==> src/rtl/decode_pkg.sv <==
// Shared decode definitions for the decode stage: opcode, ALU and jump-class
// encodings, the per-instruction control bundle, and the opcode decoder.
package decode_pkg;

    typedef enum logic [4:0] {
        OP_NOP  = 5'h00,
        OP_ADD  = 5'h02,
        OP_LDD  = 5'h10,
        OP_STD  = 5'h11,
        OP_POP  = 5'h12,
        OP_PUSH = 5'h13,
        OP_LDM  = 5'h14,
        OP_IN   = 5'h16,
        OP_OUT  = 5'h17,
        OP_JMP  = 5'h18
    } opcode_e;

    typedef enum logic [3:0] {
        ALU_NOP    = 4'h0,
        ALU_ADD    = 4'h1,
        ALU_PASS_B = 4'h2
    } alu_op_e;

    typedef enum logic [2:0] {
        JT_NONE = 3'd0,
        JT_JMP  = 3'd1,
        JT_JZ   = 3'd2,
        JT_JN   = 3'd3,
        JT_JC   = 3'd4,
        JT_CALL = 3'd5,
        JT_RET  = 3'd6
    } jump_type_e;

    // Control bundle produced for one instruction. reads_rs/reads_rt tell the
    // hazard logic which source registers the instruction actually consumes.
    typedef struct packed {
        logic [3:0] alu_op;
        logic       mem_read;
        logic       mem_write;
        logic       wb;
        logic       use_imm;
        logic       push;
        logic       pop;
        logic       in_port;
        logic       out_port;
        logic [2:0] jump_type;
        logic       reads_rs;
        logic       reads_rt;
    } ctrl_t;

    // Opcode to control mapping. Anything not listed behaves as a NOP.
    // Memory addresses for LDD/STD come straight from the immediate, so the
    // ALU simply passes operand B through for them.
    function automatic ctrl_t decode_op(input logic [4:0] op);
        ctrl_t c;
        c = '0;
        case (op)
            OP_ADD: begin
                c.alu_op   = ALU_ADD;
                c.wb       = 1'b1;
                c.reads_rs = 1'b1;
                c.reads_rt = 1'b1;
            end
            OP_LDD: begin
                c.alu_op   = ALU_PASS_B;
                c.mem_read = 1'b1;
                c.wb       = 1'b1;
                c.use_imm  = 1'b1;
            end
            OP_STD: begin
                c.alu_op    = ALU_PASS_B;
                c.mem_write = 1'b1;
                c.use_imm   = 1'b1;
                c.reads_rs  = 1'b1;
            end
            OP_POP: begin
                c.mem_read = 1'b1;
                c.wb       = 1'b1;
                c.pop      = 1'b1;
            end
            OP_PUSH: begin
                c.mem_write = 1'b1;
                c.push      = 1'b1;
                c.reads_rs  = 1'b1;
            end
            OP_LDM: begin
                c.alu_op  = ALU_PASS_B;
                c.wb      = 1'b1;
                c.use_imm = 1'b1;
            end
            OP_IN: begin
                c.wb      = 1'b1;
                c.in_port = 1'b1;
            end
            OP_OUT: begin
                c.out_port = 1'b1;
                c.reads_rs = 1'b1;
            end
            OP_JMP: begin
                c.jump_type = JT_JMP;
                c.reads_rs  = 1'b1;
            end
            default: begin
                c = '0;
            end
        endcase
        return c;
    endfunction

endpackage

==> src/rtl/decode_stage_hz_regfile_bypass.sv <==
// Register file with two asynchronous read ports and one write port. A read
// of the register being written in the same cycle returns the new data, so
// decode never sees a stale value from the WB stage.
module regfile_bypass #(
    parameter int DATA_W = 16,
    parameter int ADDR_W = 3
) (
    input  logic              clk,
    input  logic              reset,
    input  logic              we,
    input  logic [ADDR_W-1:0] waddr,
    input  logic [DATA_W-1:0] wdata,
    input  logic [ADDR_W-1:0] raddr_a,
    output logic [DATA_W-1:0] rdata_a,
    input  logic [ADDR_W-1:0] raddr_b,
    output logic [DATA_W-1:0] rdata_b
);

    localparam int NUM_REGS = 2 ** ADDR_W;

    logic [NUM_REGS-1:0][DATA_W-1:0] regs_q;
    logic [NUM_REGS-1:0][DATA_W-1:0] regs_d;

    // Next register contents: only the addressed entry changes on a write.
    always_comb begin
        regs_d = regs_q;
        if (we) begin
            regs_d[waddr] = wdata;
        end else begin
            regs_d = regs_q;
        end
    end

    // Storage; every register clears on reset, none is hardwired.
    always_ff @(posedge clk or posedge reset) begin
        if (reset) begin
            regs_q <= '0;
        end else begin
            regs_q <= regs_d;
        end
    end

    // Read ports with write-through bypass.
    always_comb begin
        if (we && (waddr == raddr_a)) begin
            rdata_a = wdata;
        end else begin
            rdata_a = regs_q[raddr_a];
        end
        if (we && (waddr == raddr_b)) begin
            rdata_b = wdata;
        end else begin
            rdata_b = regs_q[raddr_b];
        end
    end

endmodule

==> src/rtl/decode_stage_hz.sv <==
// Decode stage: register read, opcode decode, load-use hazard detection with
// a one-cycle fetch stall, flush from execute, and the ID/EX pipeline register.
module decode_stage_hz
    import decode_pkg::*;
#(
    parameter int DATA_W      = 16,
    parameter int REG_ADDR_W  = 3,
    parameter int INSTR_W     = 16,
    parameter int IMM_SIGNED  = 0,
    parameter int STALL_CNT_W = 16
) (
    input  logic                   clk,
    input  logic                   reset,
    input  logic                   if_valid,
    input  logic [INSTR_W-1:0]     instruction,
    input  logic                   flush,
    input  logic                   wb_en,
    input  logic [REG_ADDR_W-1:0]  wb_addr,
    input  logic [DATA_W-1:0]      wb_data,
    output logic                   stall_o,
    output logic                   ex_valid,
    output logic [3:0]             ex_alu_op,
    output logic [DATA_W-1:0]      ex_rs_data,
    output logic [DATA_W-1:0]      ex_rt_data,
    output logic [DATA_W-1:0]      ex_imm,
    output logic [REG_ADDR_W-1:0]  ex_rd,
    output logic [REG_ADDR_W-1:0]  ex_rs,
    output logic [REG_ADDR_W-1:0]  ex_rt,
    output logic                   ex_mem_read,
    output logic                   ex_mem_write,
    output logic                   ex_wb,
    output logic                   ex_use_imm,
    output logic                   ex_push,
    output logic                   ex_pop,
    output logic                   ex_in_port,
    output logic                   ex_out_port,
    output logic [2:0]             ex_jump_type,
    output logic [STALL_CNT_W-1:0] stall_count
);

    localparam int PAD_W = DATA_W - 8;

    // Instruction fields; the rd and rs fields share bits [10:8].
    logic [4:0]            opcode_s;
    logic [REG_ADDR_W-1:0] rs_s;
    logic [REG_ADDR_W-1:0] rt_s;
    logic [7:0]            imm8_s;
    logic [DATA_W-1:0]     imm_ext_s;
    logic [DATA_W-1:0]     rs_data_s;
    logic [DATA_W-1:0]     rt_data_s;
    ctrl_t                 ctrl_s;
    logic                  hazard_s;
    logic                  load_bubble_s;

    // ID/EX pipeline register.
    logic                   ex_valid_q,     ex_valid_d;
    logic [3:0]             ex_alu_op_q,    ex_alu_op_d;
    logic [DATA_W-1:0]      ex_rs_data_q,   ex_rs_data_d;
    logic [DATA_W-1:0]      ex_rt_data_q,   ex_rt_data_d;
    logic [DATA_W-1:0]      ex_imm_q,       ex_imm_d;
    logic [REG_ADDR_W-1:0]  ex_rd_q,        ex_rd_d;
    logic [REG_ADDR_W-1:0]  ex_rs_q,        ex_rs_d;
    logic [REG_ADDR_W-1:0]  ex_rt_q,        ex_rt_d;
    logic                   ex_mem_read_q,  ex_mem_read_d;
    logic                   ex_mem_write_q, ex_mem_write_d;
    logic                   ex_wb_q,        ex_wb_d;
    logic                   ex_use_imm_q,   ex_use_imm_d;
    logic                   ex_push_q,      ex_push_d;
    logic                   ex_pop_q,       ex_pop_d;
    logic                   ex_in_port_q,   ex_in_port_d;
    logic                   ex_out_port_q,  ex_out_port_d;
    logic [2:0]             ex_jump_type_q, ex_jump_type_d;
    logic [STALL_CNT_W-1:0] stall_count_q,  stall_count_d;

    assign opcode_s = instruction[15:11];
    assign rs_s     = instruction[8 +: REG_ADDR_W];
    assign rt_s     = instruction[5 +: REG_ADDR_W];
    assign imm8_s   = instruction[7:0];
    assign ctrl_s   = decode_op(opcode_s);

    regfile_bypass #(
        .DATA_W (DATA_W),
        .ADDR_W (REG_ADDR_W)
    ) u_regfile (
        .clk     (clk),
        .reset   (reset),
        .we      (wb_en),
        .waddr   (wb_addr),
        .wdata   (wb_data),
        .raddr_a (rs_s),
        .rdata_a (rs_data_s),
        .raddr_b (rt_s),
        .rdata_b (rt_data_s)
    );

    // Immediate extension chosen at elaboration time.
    always_comb begin
        if (IMM_SIGNED != 0) begin
            imm_ext_s = {{PAD_W{imm8_s[7]}}, imm8_s};
        end else begin
            imm_ext_s = {{PAD_W{1'b0}}, imm8_s};
        end
    end

    // Load-use hazard: a load (LDD or POP) in execute writes a register that
    // the instruction in decode reads. The bubble it causes clears the load
    // from ID/EX, so the stall lasts one cycle. A flush overrides the stall.
    always_comb begin
        hazard_s = if_valid & ex_valid_q & ex_mem_read_q & ex_wb_q &
                   ((ctrl_s.reads_rs & (ex_rd_q == rs_s)) |
                    (ctrl_s.reads_rt & (ex_rd_q == rt_s)));
        load_bubble_s = flush | hazard_s | ~if_valid;
    end

    assign stall_o = hazard_s & ~flush;

    // Next ID/EX contents: a bubble (all zero) or the decoded instruction.
    always_comb begin
        ex_valid_d     = 1'b0;
        ex_alu_op_d    = 4'h0;
        ex_rs_data_d   = '0;
        ex_rt_data_d   = '0;
        ex_imm_d       = '0;
        ex_rd_d        = '0;
        ex_rs_d        = '0;
        ex_rt_d        = '0;
        ex_mem_read_d  = 1'b0;
        ex_mem_write_d = 1'b0;
        ex_wb_d        = 1'b0;
        ex_use_imm_d   = 1'b0;
        ex_push_d      = 1'b0;
        ex_pop_d       = 1'b0;
        ex_in_port_d   = 1'b0;
        ex_out_port_d  = 1'b0;
        ex_jump_type_d = 3'd0;
        if (load_bubble_s) begin
            ex_valid_d = 1'b0;
        end else begin
            ex_valid_d     = 1'b1;
            ex_alu_op_d    = ctrl_s.alu_op;
            ex_rs_data_d   = rs_data_s;
            ex_rt_data_d   = rt_data_s;
            ex_imm_d       = imm_ext_s;
            ex_rd_d        = rs_s;
            ex_rs_d        = rs_s;
            ex_rt_d        = rt_s;
            ex_mem_read_d  = ctrl_s.mem_read;
            ex_mem_write_d = ctrl_s.mem_write;
            ex_wb_d        = ctrl_s.wb;
            ex_use_imm_d   = ctrl_s.use_imm;
            ex_push_d      = ctrl_s.push;
            ex_pop_d       = ctrl_s.pop;
            ex_in_port_d   = ctrl_s.in_port;
            ex_out_port_d  = ctrl_s.out_port;
            ex_jump_type_d = ctrl_s.jump_type;
        end
    end

    // Saturating stall-cycle counter.
    always_comb begin
        if (stall_o && (stall_count_q != {STALL_CNT_W{1'b1}})) begin
            stall_count_d = stall_count_q + STALL_CNT_W'(1);
        end else begin
            stall_count_d = stall_count_q;
        end
    end

    // ID/EX register and stall counter state.
    always_ff @(posedge clk or posedge reset) begin
        if (reset) begin
            ex_valid_q     <= 1'b0;
            ex_alu_op_q    <= 4'h0;
            ex_rs_data_q   <= '0;
            ex_rt_data_q   <= '0;
            ex_imm_q       <= '0;
            ex_rd_q        <= '0;
            ex_rs_q        <= '0;
            ex_rt_q        <= '0;
            ex_mem_read_q  <= 1'b0;
            ex_mem_write_q <= 1'b0;
            ex_wb_q        <= 1'b0;
            ex_use_imm_q   <= 1'b0;
            ex_push_q      <= 1'b0;
            ex_pop_q       <= 1'b0;
            ex_in_port_q   <= 1'b0;
            ex_out_port_q  <= 1'b0;
            ex_jump_type_q <= 3'd0;
            stall_count_q  <= '0;
        end else begin
            ex_valid_q     <= ex_valid_d;
            ex_alu_op_q    <= ex_alu_op_d;
            ex_rs_data_q   <= ex_rs_data_d;
            ex_rt_data_q   <= ex_rt_data_d;
            ex_imm_q       <= ex_imm_d;
            ex_rd_q        <= ex_rd_d;
            ex_rs_q        <= ex_rs_d;
            ex_rt_q        <= ex_rt_d;
            ex_mem_read_q  <= ex_mem_read_d;
            ex_mem_write_q <= ex_mem_write_d;
            ex_wb_q        <= ex_wb_d;
            ex_use_imm_q   <= ex_use_imm_d;
            ex_push_q      <= ex_push_d;
            ex_pop_q       <= ex_pop_d;
            ex_in_port_q   <= ex_in_port_d;
            ex_out_port_q  <= ex_out_port_d;
            ex_jump_type_q <= ex_jump_type_d;
            stall_count_q  <= stall_count_d;
        end
    end

    assign ex_valid     = ex_valid_q;
    assign ex_alu_op    = ex_alu_op_q;
    assign ex_rs_data   = ex_rs_data_q;
    assign ex_rt_data   = ex_rt_data_q;
    assign ex_imm       = ex_imm_q;
    assign ex_rd        = ex_rd_q;
    assign ex_rs        = ex_rs_q;
    assign ex_rt        = ex_rt_q;
    assign ex_mem_read  = ex_mem_read_q;
    assign ex_mem_write = ex_mem_write_q;
    assign ex_wb        = ex_wb_q;
    assign ex_use_imm   = ex_use_imm_q;
    assign ex_push      = ex_push_q;
    assign ex_pop       = ex_pop_q;
    assign ex_in_port   = ex_in_port_q;
    assign ex_out_port  = ex_out_port_q;
    assign ex_jump_type = ex_jump_type_q;
    assign stall_count  = stall_count_q;

endmodule

==> config.mk <==
export PLATFORM = ihp-sg13g2
export DESIGN_NAME = decode_stage_hz
export DESIGN_NICKNAME = d
export VERILOG_FILES = /design/src/rtl/decode_pkg.sv /design/src/rtl/decode_stage_hz_regfile_bypass.sv /design/src/rtl/decode_stage_hz.sv
export SDC_FILE = /design/constraint.sdc
export NUM_CORES = 1
export LEC_CHECK = 0
export BUFFER_PORTS_ARGS = -buffer_cell sg13g2_buf_2
export CORE_MARGIN = 20
export CORE_UTILIZATION = 52
export DETAILED_ROUTE_END_ITERATION = 8
export PLACE_DENSITY = 0.84
export SYNTH_ARGS = -nofsm -noshare
export SYNTH_HDL_FRONTEND = slang
export SYNTH_SLANG_ARGS = --single-unit
==> constraint.sdc <==
create_clock -name clk -period 4.2 [get_ports clk]
set_input_delay 0.63 -clock clk [delete_from_list [all_inputs] [get_ports clk]]
set_output_delay 0.63 -clock clk [all_outputs]
set_load 0.01 [all_outputs]
==> flow_summary.ini, run 1 <==
[outcome]
status = finished with violations
failed_checks = fanout limit

[critical_path]
worstPathRequired_ns = 3.57
cp-start-kind = input port
cp_data_arrival_time_ns = 1.55
worstPathMaxFanout = 6
end_kind = output port
worstSetupPathType = in -> out

[synthesis]
yosysSeqAreaShare_pct = 54.0
synth-main-ff-cell = dfrbpq_1
syn_area_mm2 = 0.0180
synth.distinct_cells = 31
synth_top_area_share_pct = 54.0
synth_seq_cells = 198
synthMuxAreaShare_pct = 26.6
yosys.area_share.simple_pct = 10.8
ys_warn_count = 1
netlist_instances = 783
synth_compound_area_share_pct = 1.97
synthTopCellsByArea = dfrbpq_1 54%, mux4_1 14%, mux2_1 13%
synth_comb_area_leader = multiplexers
synthXorXnorAreaFrac_pct = 2.02
syn_avg_cell_area_um2 = 22.9
synth_top_area_cell = dfrbpq_1

[global_routing]
antenna_found_initial = 0
grt_pass1_vias = 6954
grt_pass1_wl_um = 53100
grt_start_max_net_pins = 17
grt_usage_pct = 9.02
grt-ovfl-total = 0

[power_and_ir_drop]
seq_power_share_pct = 57.2
peakVddDrop_uv = 4030
clkPwrFrac_pct = 31.8
p_per_area_mw_per_mm2 = 259
p_int_uw = 4400
power.switching_uw = 958
power_leakage_uw = 0.976
combPwrFrac_pct = 11.0
p_sw_share_pct = 17.9

[placed_design]
port_buffers = 117
dpl.cell_count = 923
dp_worst_setup_slack_ns = 1.78
gp_congestion = 0.576
post-dp-hpwl_um = 26200

[sta]
min_period_ns = 2.18
fin_ws_ns = 2.02
drv_fanout = 1
maxSlewHeadroom_pct = 69.6
final.period_utilization_pct = 52.0
fmax_mhz = 458
max_slew.worst_pin.slew_ns = 0.761
worst_clock_skew_ns = 0.00821
setup_tns_ns = 0
setup_violations = 0
maxSlewViolCount = 0
rsz0062_at_grt = false
finalHoldViolCount = 0

[clock_tree]
cts_max_level = 5
cts.clk_slew.worst_paths_ns = 0.03
tritoncts = built
cts_sinks = 198
cts_resized = 0
ctsHoldBuffers = 0
cts_setup_buffers = 0
root_buffer = buf_8
clock_latency_ns = 0.38
cts_made_buffers = 49
cts.path.max_buffers = 3

[drt]
post_drt_wl_per_cell_um = 36.1
remaining_drc_errors = 0
drt-total-wl_um = 35300
drt-pass1-iter-count = 5
ant_nets = 0
metal4WireLength_um = 1060
dr_wl_metal3_um = 15900
vias = 6730
wirelength_metal2_um = 18300
drtIter0Drc = 393
via_per_inst = 6.88

[layout]
syn2layout_area_growth_pct = 15.1
n_antenna_cell = 0
postLayoutCoreUtil_pct = 61.5
fin_cells = 978
regArea_mm2 = 0.00970
drive_above_1_share_pct = 17.5
num-nets-final = 1014
multi_input_area_mm2 = 0.00743
fillers = 1544

[floorplan]
start_util_pct = 53.4
coreArea_mm2 = 0.0336
dieArea_mm2 = 0.0510
io_pins = 130
std_cell_rows = 48
dieWidth_um = 226
die_h_um = 226
taps = 0

[min_path]
holdCritPathClass = reg -> reg

[flow_run]
maxCapViolations = 0
-- metal layers --
layer,track usage [%],share of wire (%),up-vias
Metal4,0.0945,3.0,0
Metal5,0,0,-
Metal1,-,-,3367
Metal2,22.7,52,3168
Metal3,14.2,45,195
-- final timing paths --
| path | from | endpoint | slack [ns] | cells after the start |
|---|---|---|---|---|
| max | instruction[11] | stall_o | 2.02 | 7 |
| min | stall_count[3] | stall_count[3] | 0.30 | 1 |
| max reg2reg | ex_mem_read | ex_rs_data[1] | 2.45 | 9 |
| min reg2reg | stall_count[3] | stall_count[3] | 0.30 | 1 |
| max in group asynchronous | reset | u_regfile.regs_q[71] | 2.56 | 6 |
| min in group asynchronous | reset | u_regfile.regs_q[0] | 0.78 | 3 |
-- Yosys cell counts (5+ instances only) --
library cell / n
mux4_1: 64
xor2_1: 5
o21ai_1: 36
nand2b_1: 37
nor3_1: 8
and2_1: 22
inv_1: 10
nand3_1: 40
buf_2: 18
nand4_1: 18
nand2_1: 40
nor2_1: 39
mux2_1: 129
xnor2_1: 20
dfrbpq_1: 198
buf_1: 78
-- power groups by stage --
stage	Sequential [uW]	Clock, uW	Combinational [uW]
floorplan	3060	0	456
global placement	3070	0	560
detailed placement	3080	0	576
CTS	3070	1710	586
global route	3090	1800	632
finish	3070	1710	588
-- metrics by stage --
stage	power (uW)	area, um2	hold slack, ns
after floorplan	3520	18000	0.294
after CTS	5370	20700	0.297
after global routing	5520	20700	0.312
final	5360	20700	0.296
after global placement	3630	19100	0.282
after detailed placement	3660	19100	0.289
-- critical path, cell delays in order --
cell      delay (ns)
buf_2           0.09
nand2b_2        0.14
nor4_1          0.20
a221oi_1        0.14
o21ai_1         0.15
and2_1          0.12
buf_2           0.09
-- state kept, by name, indices dropped and copies added, names as in the netlist, 2 cells and up --
name	cells
u_regfile.regs_q	128
ex_rs_data	16
ex_rt_data	16
stall_count	16
ex_imm	6
ex_rs	3
ex_alu_op	2
ex_rt	2
-- logic make-up (layout without fill, tap and decap cells) --
family / after synthesis / count (layout)
XOR/XNOR: 25 / 25
AND/OR/NAND/NOR: 219 / 219
multiplexers: 193 / 193
AO/OA/AOI/OAI: 38 / 38
flip-flops: 198 / 198
buffers and inverters: 109 / 293
other: 1 / 12
-- final cells by class --
type                       instances  share of cell area, %
sequential                       198                   46.9
multi-input combinational        475                   35.9
timing repair buffer             227                   9.00
clock buffer                      49                   7.28
tie                               12                  0.421
inverter                          11                  0.298
clock inverter                     6                  0.158
-- layout by cell type, fill, tap and decap left out, types with 3 or more instances in the layout --
cell | netlist | layout
nor3_1 | 8 | 8
tielo | 1 | 12
buf_16 | 0 | 16
mux4_1 | 64 | 64
buf_8 | 1 | 33
buf_1 | 78 | 110
nor2b_1 | 3 | 3
nand2_1 | 40 | 40
xnor2_1 | 20 | 20
dfrbpq_1 | 198 | 198
inv_1 | 10 | 16
mux2_1 | 129 | 129
o21ai_1 | 36 | 36
and2_1 | 22 | 22
nand2b_1 | 37 | 37
nand4_1 | 18 | 18
nand3_1 | 40 | 40
buf_2 | 18 | 117
xor2_1 | 5 | 5
nor2_1 | 39 | 39
Note: power is estimated with default switching activity, not from simulation.
==> inputs of run 2 (changes only) <==
CORE_UTILIZATION = 58   (was 52)
PLACE_DENSITY = 0.88   (was 0.84)
clock period = 2.2 ns   (was 4.2 ns; I/O delays follow)
==> flow_summary.ini, run 2 (same netlist as run 1, synthesis figures left out) <==
[drt]
via_per_inst = 7.01
drtIter0Drc = 518
vias = 6908
remaining_drc_errors = 0
post_drt_wl_per_cell_um = 36.0
dr_wl_metal3_um = 16100
ant_nets = 0
metal4WireLength_um = 1330
drt-total-wl_um = 35500
wirelength_metal2_um = 18000
drt-pass1-iter-count = 4

[sta]
finalHoldViolCount = 0
final.period_utilization_pct = 81.3
setup_violations = 0
fin_ws_ns = 0.412
min_period_ns = 1.79
rsz0062_at_grt = false
whs_ns = 0.104
max_slew.worst_pin.slew_ns = 0.577
setup_tns_ns = 0
maxSlewViolCount = 0
maxSlewHeadroom_pct = 77.0
fmax_mhz = 559
worst_clock_skew_ns = 0.00842
drv_fanout = 1

[global_routing]
grt_usage_pct = 10.1
antenna_found_initial = 0
grt_pass1_wl_um = 54400
grt-ovfl-total = 0
grt_start_max_net_pins = 17
grt_pass1_vias = 7093

[flow_run]
maxCapViolations = 0

[clock_tree]
clock_latency_ns = 0.37
cts.clk_slew.worst_paths_ns = 0.03
cts_made_buffers = 49
root_buffer = buf_8
tritoncts = built
cts_max_level = 5
cts.path.max_buffers = 3
cts_setup_buffers = 0
cts_sinks = 198
cts_resized = 0
ctsHoldBuffers = 0

[critical_path]
worstPathMaxFanout = 3
end_kind = output port
worst-path-buf-inv = 2
r2r_start = ex_valid
worstSetupPathType = reg -> out
worstPathRequired_ns = 1.87
rrSetupSlack_ns = 0.44
cp_data_arrival_time_ns = 1.46
cp_slowest_cell = nand4_1
slowest_delay_ns = 0.29
cp-start-kind = flop
cp_top_family = simple AND/OR/NAND/NOR gates
crit_chain = nand4_1, nor4_2, inv_1, o21ai_1, and2_1, buf_2
rr_endpoint = ex_rs_data[1]
r2r_cells = 8

[power_and_ir_drop]
power.switching_uw = 1810
p_int_uw = 8410
p_per_area_mw_per_mm2 = 493
combPwrFrac_pct = 11.1
peakVddDrop_uv = 10300
clkPwrFrac_pct = 31.7
p_sw_share_pct = 17.7
power_leakage_uw = 0.753
seq_power_share_pct = 57.2

[floorplan]
die_h_um = 216
coreArea_mm2 = 0.0299
std_cell_rows = 45
dieWidth_um = 216
start_util_pct = 60.1
io_pins = 130
dieArea_mm2 = 0.0467
taps = 0

[layout]
num-nets-final = 1022
largest_reg_flops = 128
largest_register = u_regfile.regs_q
final_common_cell = dfrbpq_1
postLayoutCoreUtil_pct = 69.4
drive_above_1_share_pct = 17.6
final_cell_mix = 198 x dfrbpq_1, 129 x mux2_1, 119 x buf_2
syn2layout_area_growth_pct = 15.5
n_antenna_cell = 0

[placed_design]
dp_worst_setup_slack_ns = 0.312
post-dp-hpwl_um = 25400
port_buffers = 117
gp_congestion = 0.619

[min_path]
holdCritPathClass = in -> reg
hold-path-endpoint = ex_imm[2]
hp-start = instruction[2]
hold_depth = 2

[outcome]
failed_checks = fanout limit
status = finished with violations
[run 2: metrics by stage]
| stage | total power, uW | std cells | area [um2] |
|---|---|---|---|
| after CTS | 10200 | 986 | 20700 |
| final | 10200 | 986 | 20700 |
| after global placement | 6930 | 931 | 19200 |
| after floorplan | 6660 | 794 | 18100 |
| after detailed placement | 6980 | 931 | 19200 |
| after global routing | 10500 | 986 | 20700 |
[run 2: per-layer routing]
| metal | vias to the layer above | global-route usage (%) | share of wire (%) |
|---|---|---|---|
| Metal5 | - | 0 | 0.014 |
| Metal4 | 4 | 0.300 | 3.7 |
| Metal3 | 249 | 16.2 | 45 |
| Metal2 | 3272 | 24.7 | 51 |
| Metal1 | 3383 | - | - |
[run 2: worst max path at each step]
stage | from | endpoint | slack [ns] | cells after the start
2_1_floorplan | reset | ex_alu_op[0] | 0.79 | 1
3_3_place_gp | instruction[9] | ex_rs_data[8] | 0.36 | 9
3_5_place_dp | instruction[15] | ex_rs_data[4] | 0.31 | 9
4_1_cts | ex_mem_read | stall_o | 0.42 | 6
5_1_grt | ex_mem_read | ex_rs_data[1] | 0.30 | 8
6_report | ex_valid | stall_o | 0.41 | 6
[run 2: final cells by class]
cell class,count,area (um2)
Fill cell,1190,9140
Tie cell,12,87.1
Inverter,11,67.1
Clock buffer,49,1500
Sequential cell,198,9700
Multi-Input combinational cell,475,7430
Timing Repair Buffer,235,1920
Clock inverter,6,32.7
[run 2: power by group through the flow]
stage	Sequential, uW	Clock [uW]	Combinational, uW
6_report	5850	3240	1140
5_1_grt	5900	3400	1220
4_1_cts	5850	3250	1130
3_5_place_dp	5880	0	1100
3_3_place_gp	5850	0	1070
2_1_floorplan	5790	0	870
==> inputs of run 3 (changes only) <==
ABC_AREA = 1   (was unset)
CORE_UTILIZATION = 53   (was 58)
PLACE_DENSITY = 0.84   (was 0.88)
clock period = 1.55 ns   (was 2.2 ns; I/O delays follow)
==> flow_summary.ini, run 3 <==
[synthesis]
synth.distinct_cells = 24
yosysSeqAreaShare_pct = 51.7
synth_seq_cells = 198
syn_avg_cell_area_um2 = 14.5
synth_top_area_cell = dfrbpq_1
ys_warn_count = 1
synth.most_common_cell = o21ai_1
syn_area_mm2 = 0.0188
synth-main-ff-cell = dfrbpq_1
synthTopCellsByArea = dfrbpq_1 52%, o21ai_1 12%, nand2_1 7.8%
synth_top_area_share_pct = 51.7
netlist_instances = 1290
synth_commonest_cells = 255 x o21ai_1, 201 x nand2_1, 198 x dfrbpq_1, 145 x a21oi_1, 128 x nor2_1

[sta]
fmax_mhz = 524
rsz0062_at_grt = true
maxSlewViolCount = 0
finalHoldViolCount = 0
min_period_ns = 1.91
maxSlewHeadroom_pct = 89.7
max_slew.worst_pin.slew_ns = 0.258
fin_ws_ns = -0.359
setup_violations = 40
drv_fanout = 1
setup_tns_ns = -5.51
worst_clock_skew_ns = 0.0155
final.period_utilization_pct = 123

[clock_tree]
root_buffer = buf_8
tritoncts = built
clock_latency_ns = 0.38
cts.path.max_buffers = 3
cts.clk_slew.worst_paths_ns = 0.03
cts_sinks = 198
cts_made_buffers = 49
cts_max_level = 5

[drt]
drtIter0Drc = 926
drt-pass1-iter-count = 5
post_drt_wl_per_cell_um = 30.7
ant_nets = 0
vias = 10900
remaining_drc_errors = 0
drt-total-wl_um = 49200
via_per_inst = 6.81
dr_wl_metal3_um = 20300
metal4WireLength_um = 5390
wirelength_metal2_um = 23600

[power_and_ir_drop]
p_per_area_mw_per_mm2 = 632
power_leakage_uw = 0.931
fin_total_pwr_uw = 14400
peakVddDrop_uv = 12400

[floorplan]
io_pins = 130
start_util_pct = 53.9
dieWidth_um = 228
taps = 0
std_cell_rows = 49
die_h_um = 228
dieArea_mm2 = 0.0520
coreArea_mm2 = 0.0348

[layout]
fin_cells = 1602
final_cell_mix = 255 x o21ai_1, 196 x nand2_1, 192 x dfrbpq_1
drive_above_1_share_pct = 16.8
largest_reg_flops = 128
postLayoutCoreUtil_pct = 65.5
syn2layout_area_growth_pct = 21.4
fin_area_mm2 = 0.0228
final_common_cell = o21ai_1
largest_register = u_regfile.regs_q
num-nets-final = 1638
n_antenna_cell = 0
fillers = 1563

[critical_path]
worstPathRequired_ns = 1.80
worstPathMaxFanout = 8
cp_data_arrival_time_ns = 2.16
cp-start-kind = flop
worstSetupPathType = reg -> reg
end_kind = flop

[flow_run]
maxCapViolations = 0

[global_routing]
grt_usage_pct = 11.5
grt_pass1_wl_um = 69800
grt_pass1_vias = 9918
antenna_found_initial = 0
grt_start_max_net_pins = 17
grt-ovfl-total = 0

[placed_design]
port_buffers = 117
place_area_mm2 = 0.0208
gp_congestion = 0.531
post-dp-hpwl_um = 32700
dpl.cell_count = 1518

[outcome]
status = finished with violations
failed_checks = fanout limit, setup timing

[min_path]
holdCritPathClass = in -> reg
run 3: cells by family (layout without fill, tap and decap cells):
| logic type | count (synthesis) | after routing | synth area share [%] |
|---|---|---|---|
| compound gates | 432 | 432 | 21.2 |
| xor+xnor | 17 | 17 | 1.32 |
| buf+inv | 219 | 520 | 7.63 |
| flops | 198 | 198 | 51.7 |
| mux | 8 | 8 | 0.774 |
| other cells | 1 | 12 | 0.0387 |
| simple gates | 415 | 415 | 17.3 |
run 3: final timing paths:
path                                       from                   end  slack [ns]  depth (start not counted)
max                              stall_count[0]        stall_count[9]       -0.36                         12
min                              instruction[0]             ex_imm[0]        0.02                          2
max reg2reg                      stall_count[0]        stall_count[9]       -0.36                         12
min reg2reg                u_regfile.regs_q[21]  u_regfile.regs_q[21]        0.29                          2
max in group asynchronous                 reset       stall_count[10]        0.83                          5
min in group asynchronous                 reset              ex_rs[2]        0.20                          3
run 3: stage by stage:
step                      hold WS (ns)  worst slack, ns
after floorplan                  0.268          -0.0352
after global routing          -0.00594           -0.379
after detailed placement         0.281          -0.0160
after global placement           0.277           0.0549
final                           0.0216           -0.359
after CTS                      0.00329         -0.00837
run 3: power by group:
group / total (uW) / switching [uW] / internal (uW)
sequential: 8080 / 303 / 7780
combinational: 1600 / 1000 / 601
clock: 4690 / 1620 / 3080
run 3: per-layer routing:
layer,vias to the layer above,share of wire (%),global-route usage (%)
Metal1,5023,-,-
Metal4,12,11,0.714
Metal3,796,41,16.8
Metal5,-,0.061,0
Metal2,5075,48,30.2
run 3: repair_timing:
item                                    CTS  global route
hold buffers                              4             1
hold endpoints to repair                  4             1
endpoints found under the setup margin   14            71
setup buffers                            15            13
resized for setup                         7            34
pin swaps                                 5            14
run 3: worst max-delay path: stages, from the launching register on:
cell and delay (ns):
dfrbpq_2 0.20, nand2_2 0.08, nor3_2 0.12, nand4_1 0.26, nor3_2 0.19, nand4_1 0.21, nor3_2 0.17, nand3_1 0.16
buf_4 0.13, buf_4 0.10, nand2_1 0.06, nand2_1 0.08, nand2_1 0.05
run 3: final cells by class:
class	count	area (um2)	share of cell area [%]
Tie cell	12	87.1	0.383
Inverter	109	608	2.67
Sequential cell	198	9710	42.7
Timing Repair Buffer	356	3160	13.9
Clock buffer	49	1500	6.61
Multi-Input combinational cell	872	7660	33.7
Clock inverter	6	32.7	0.143
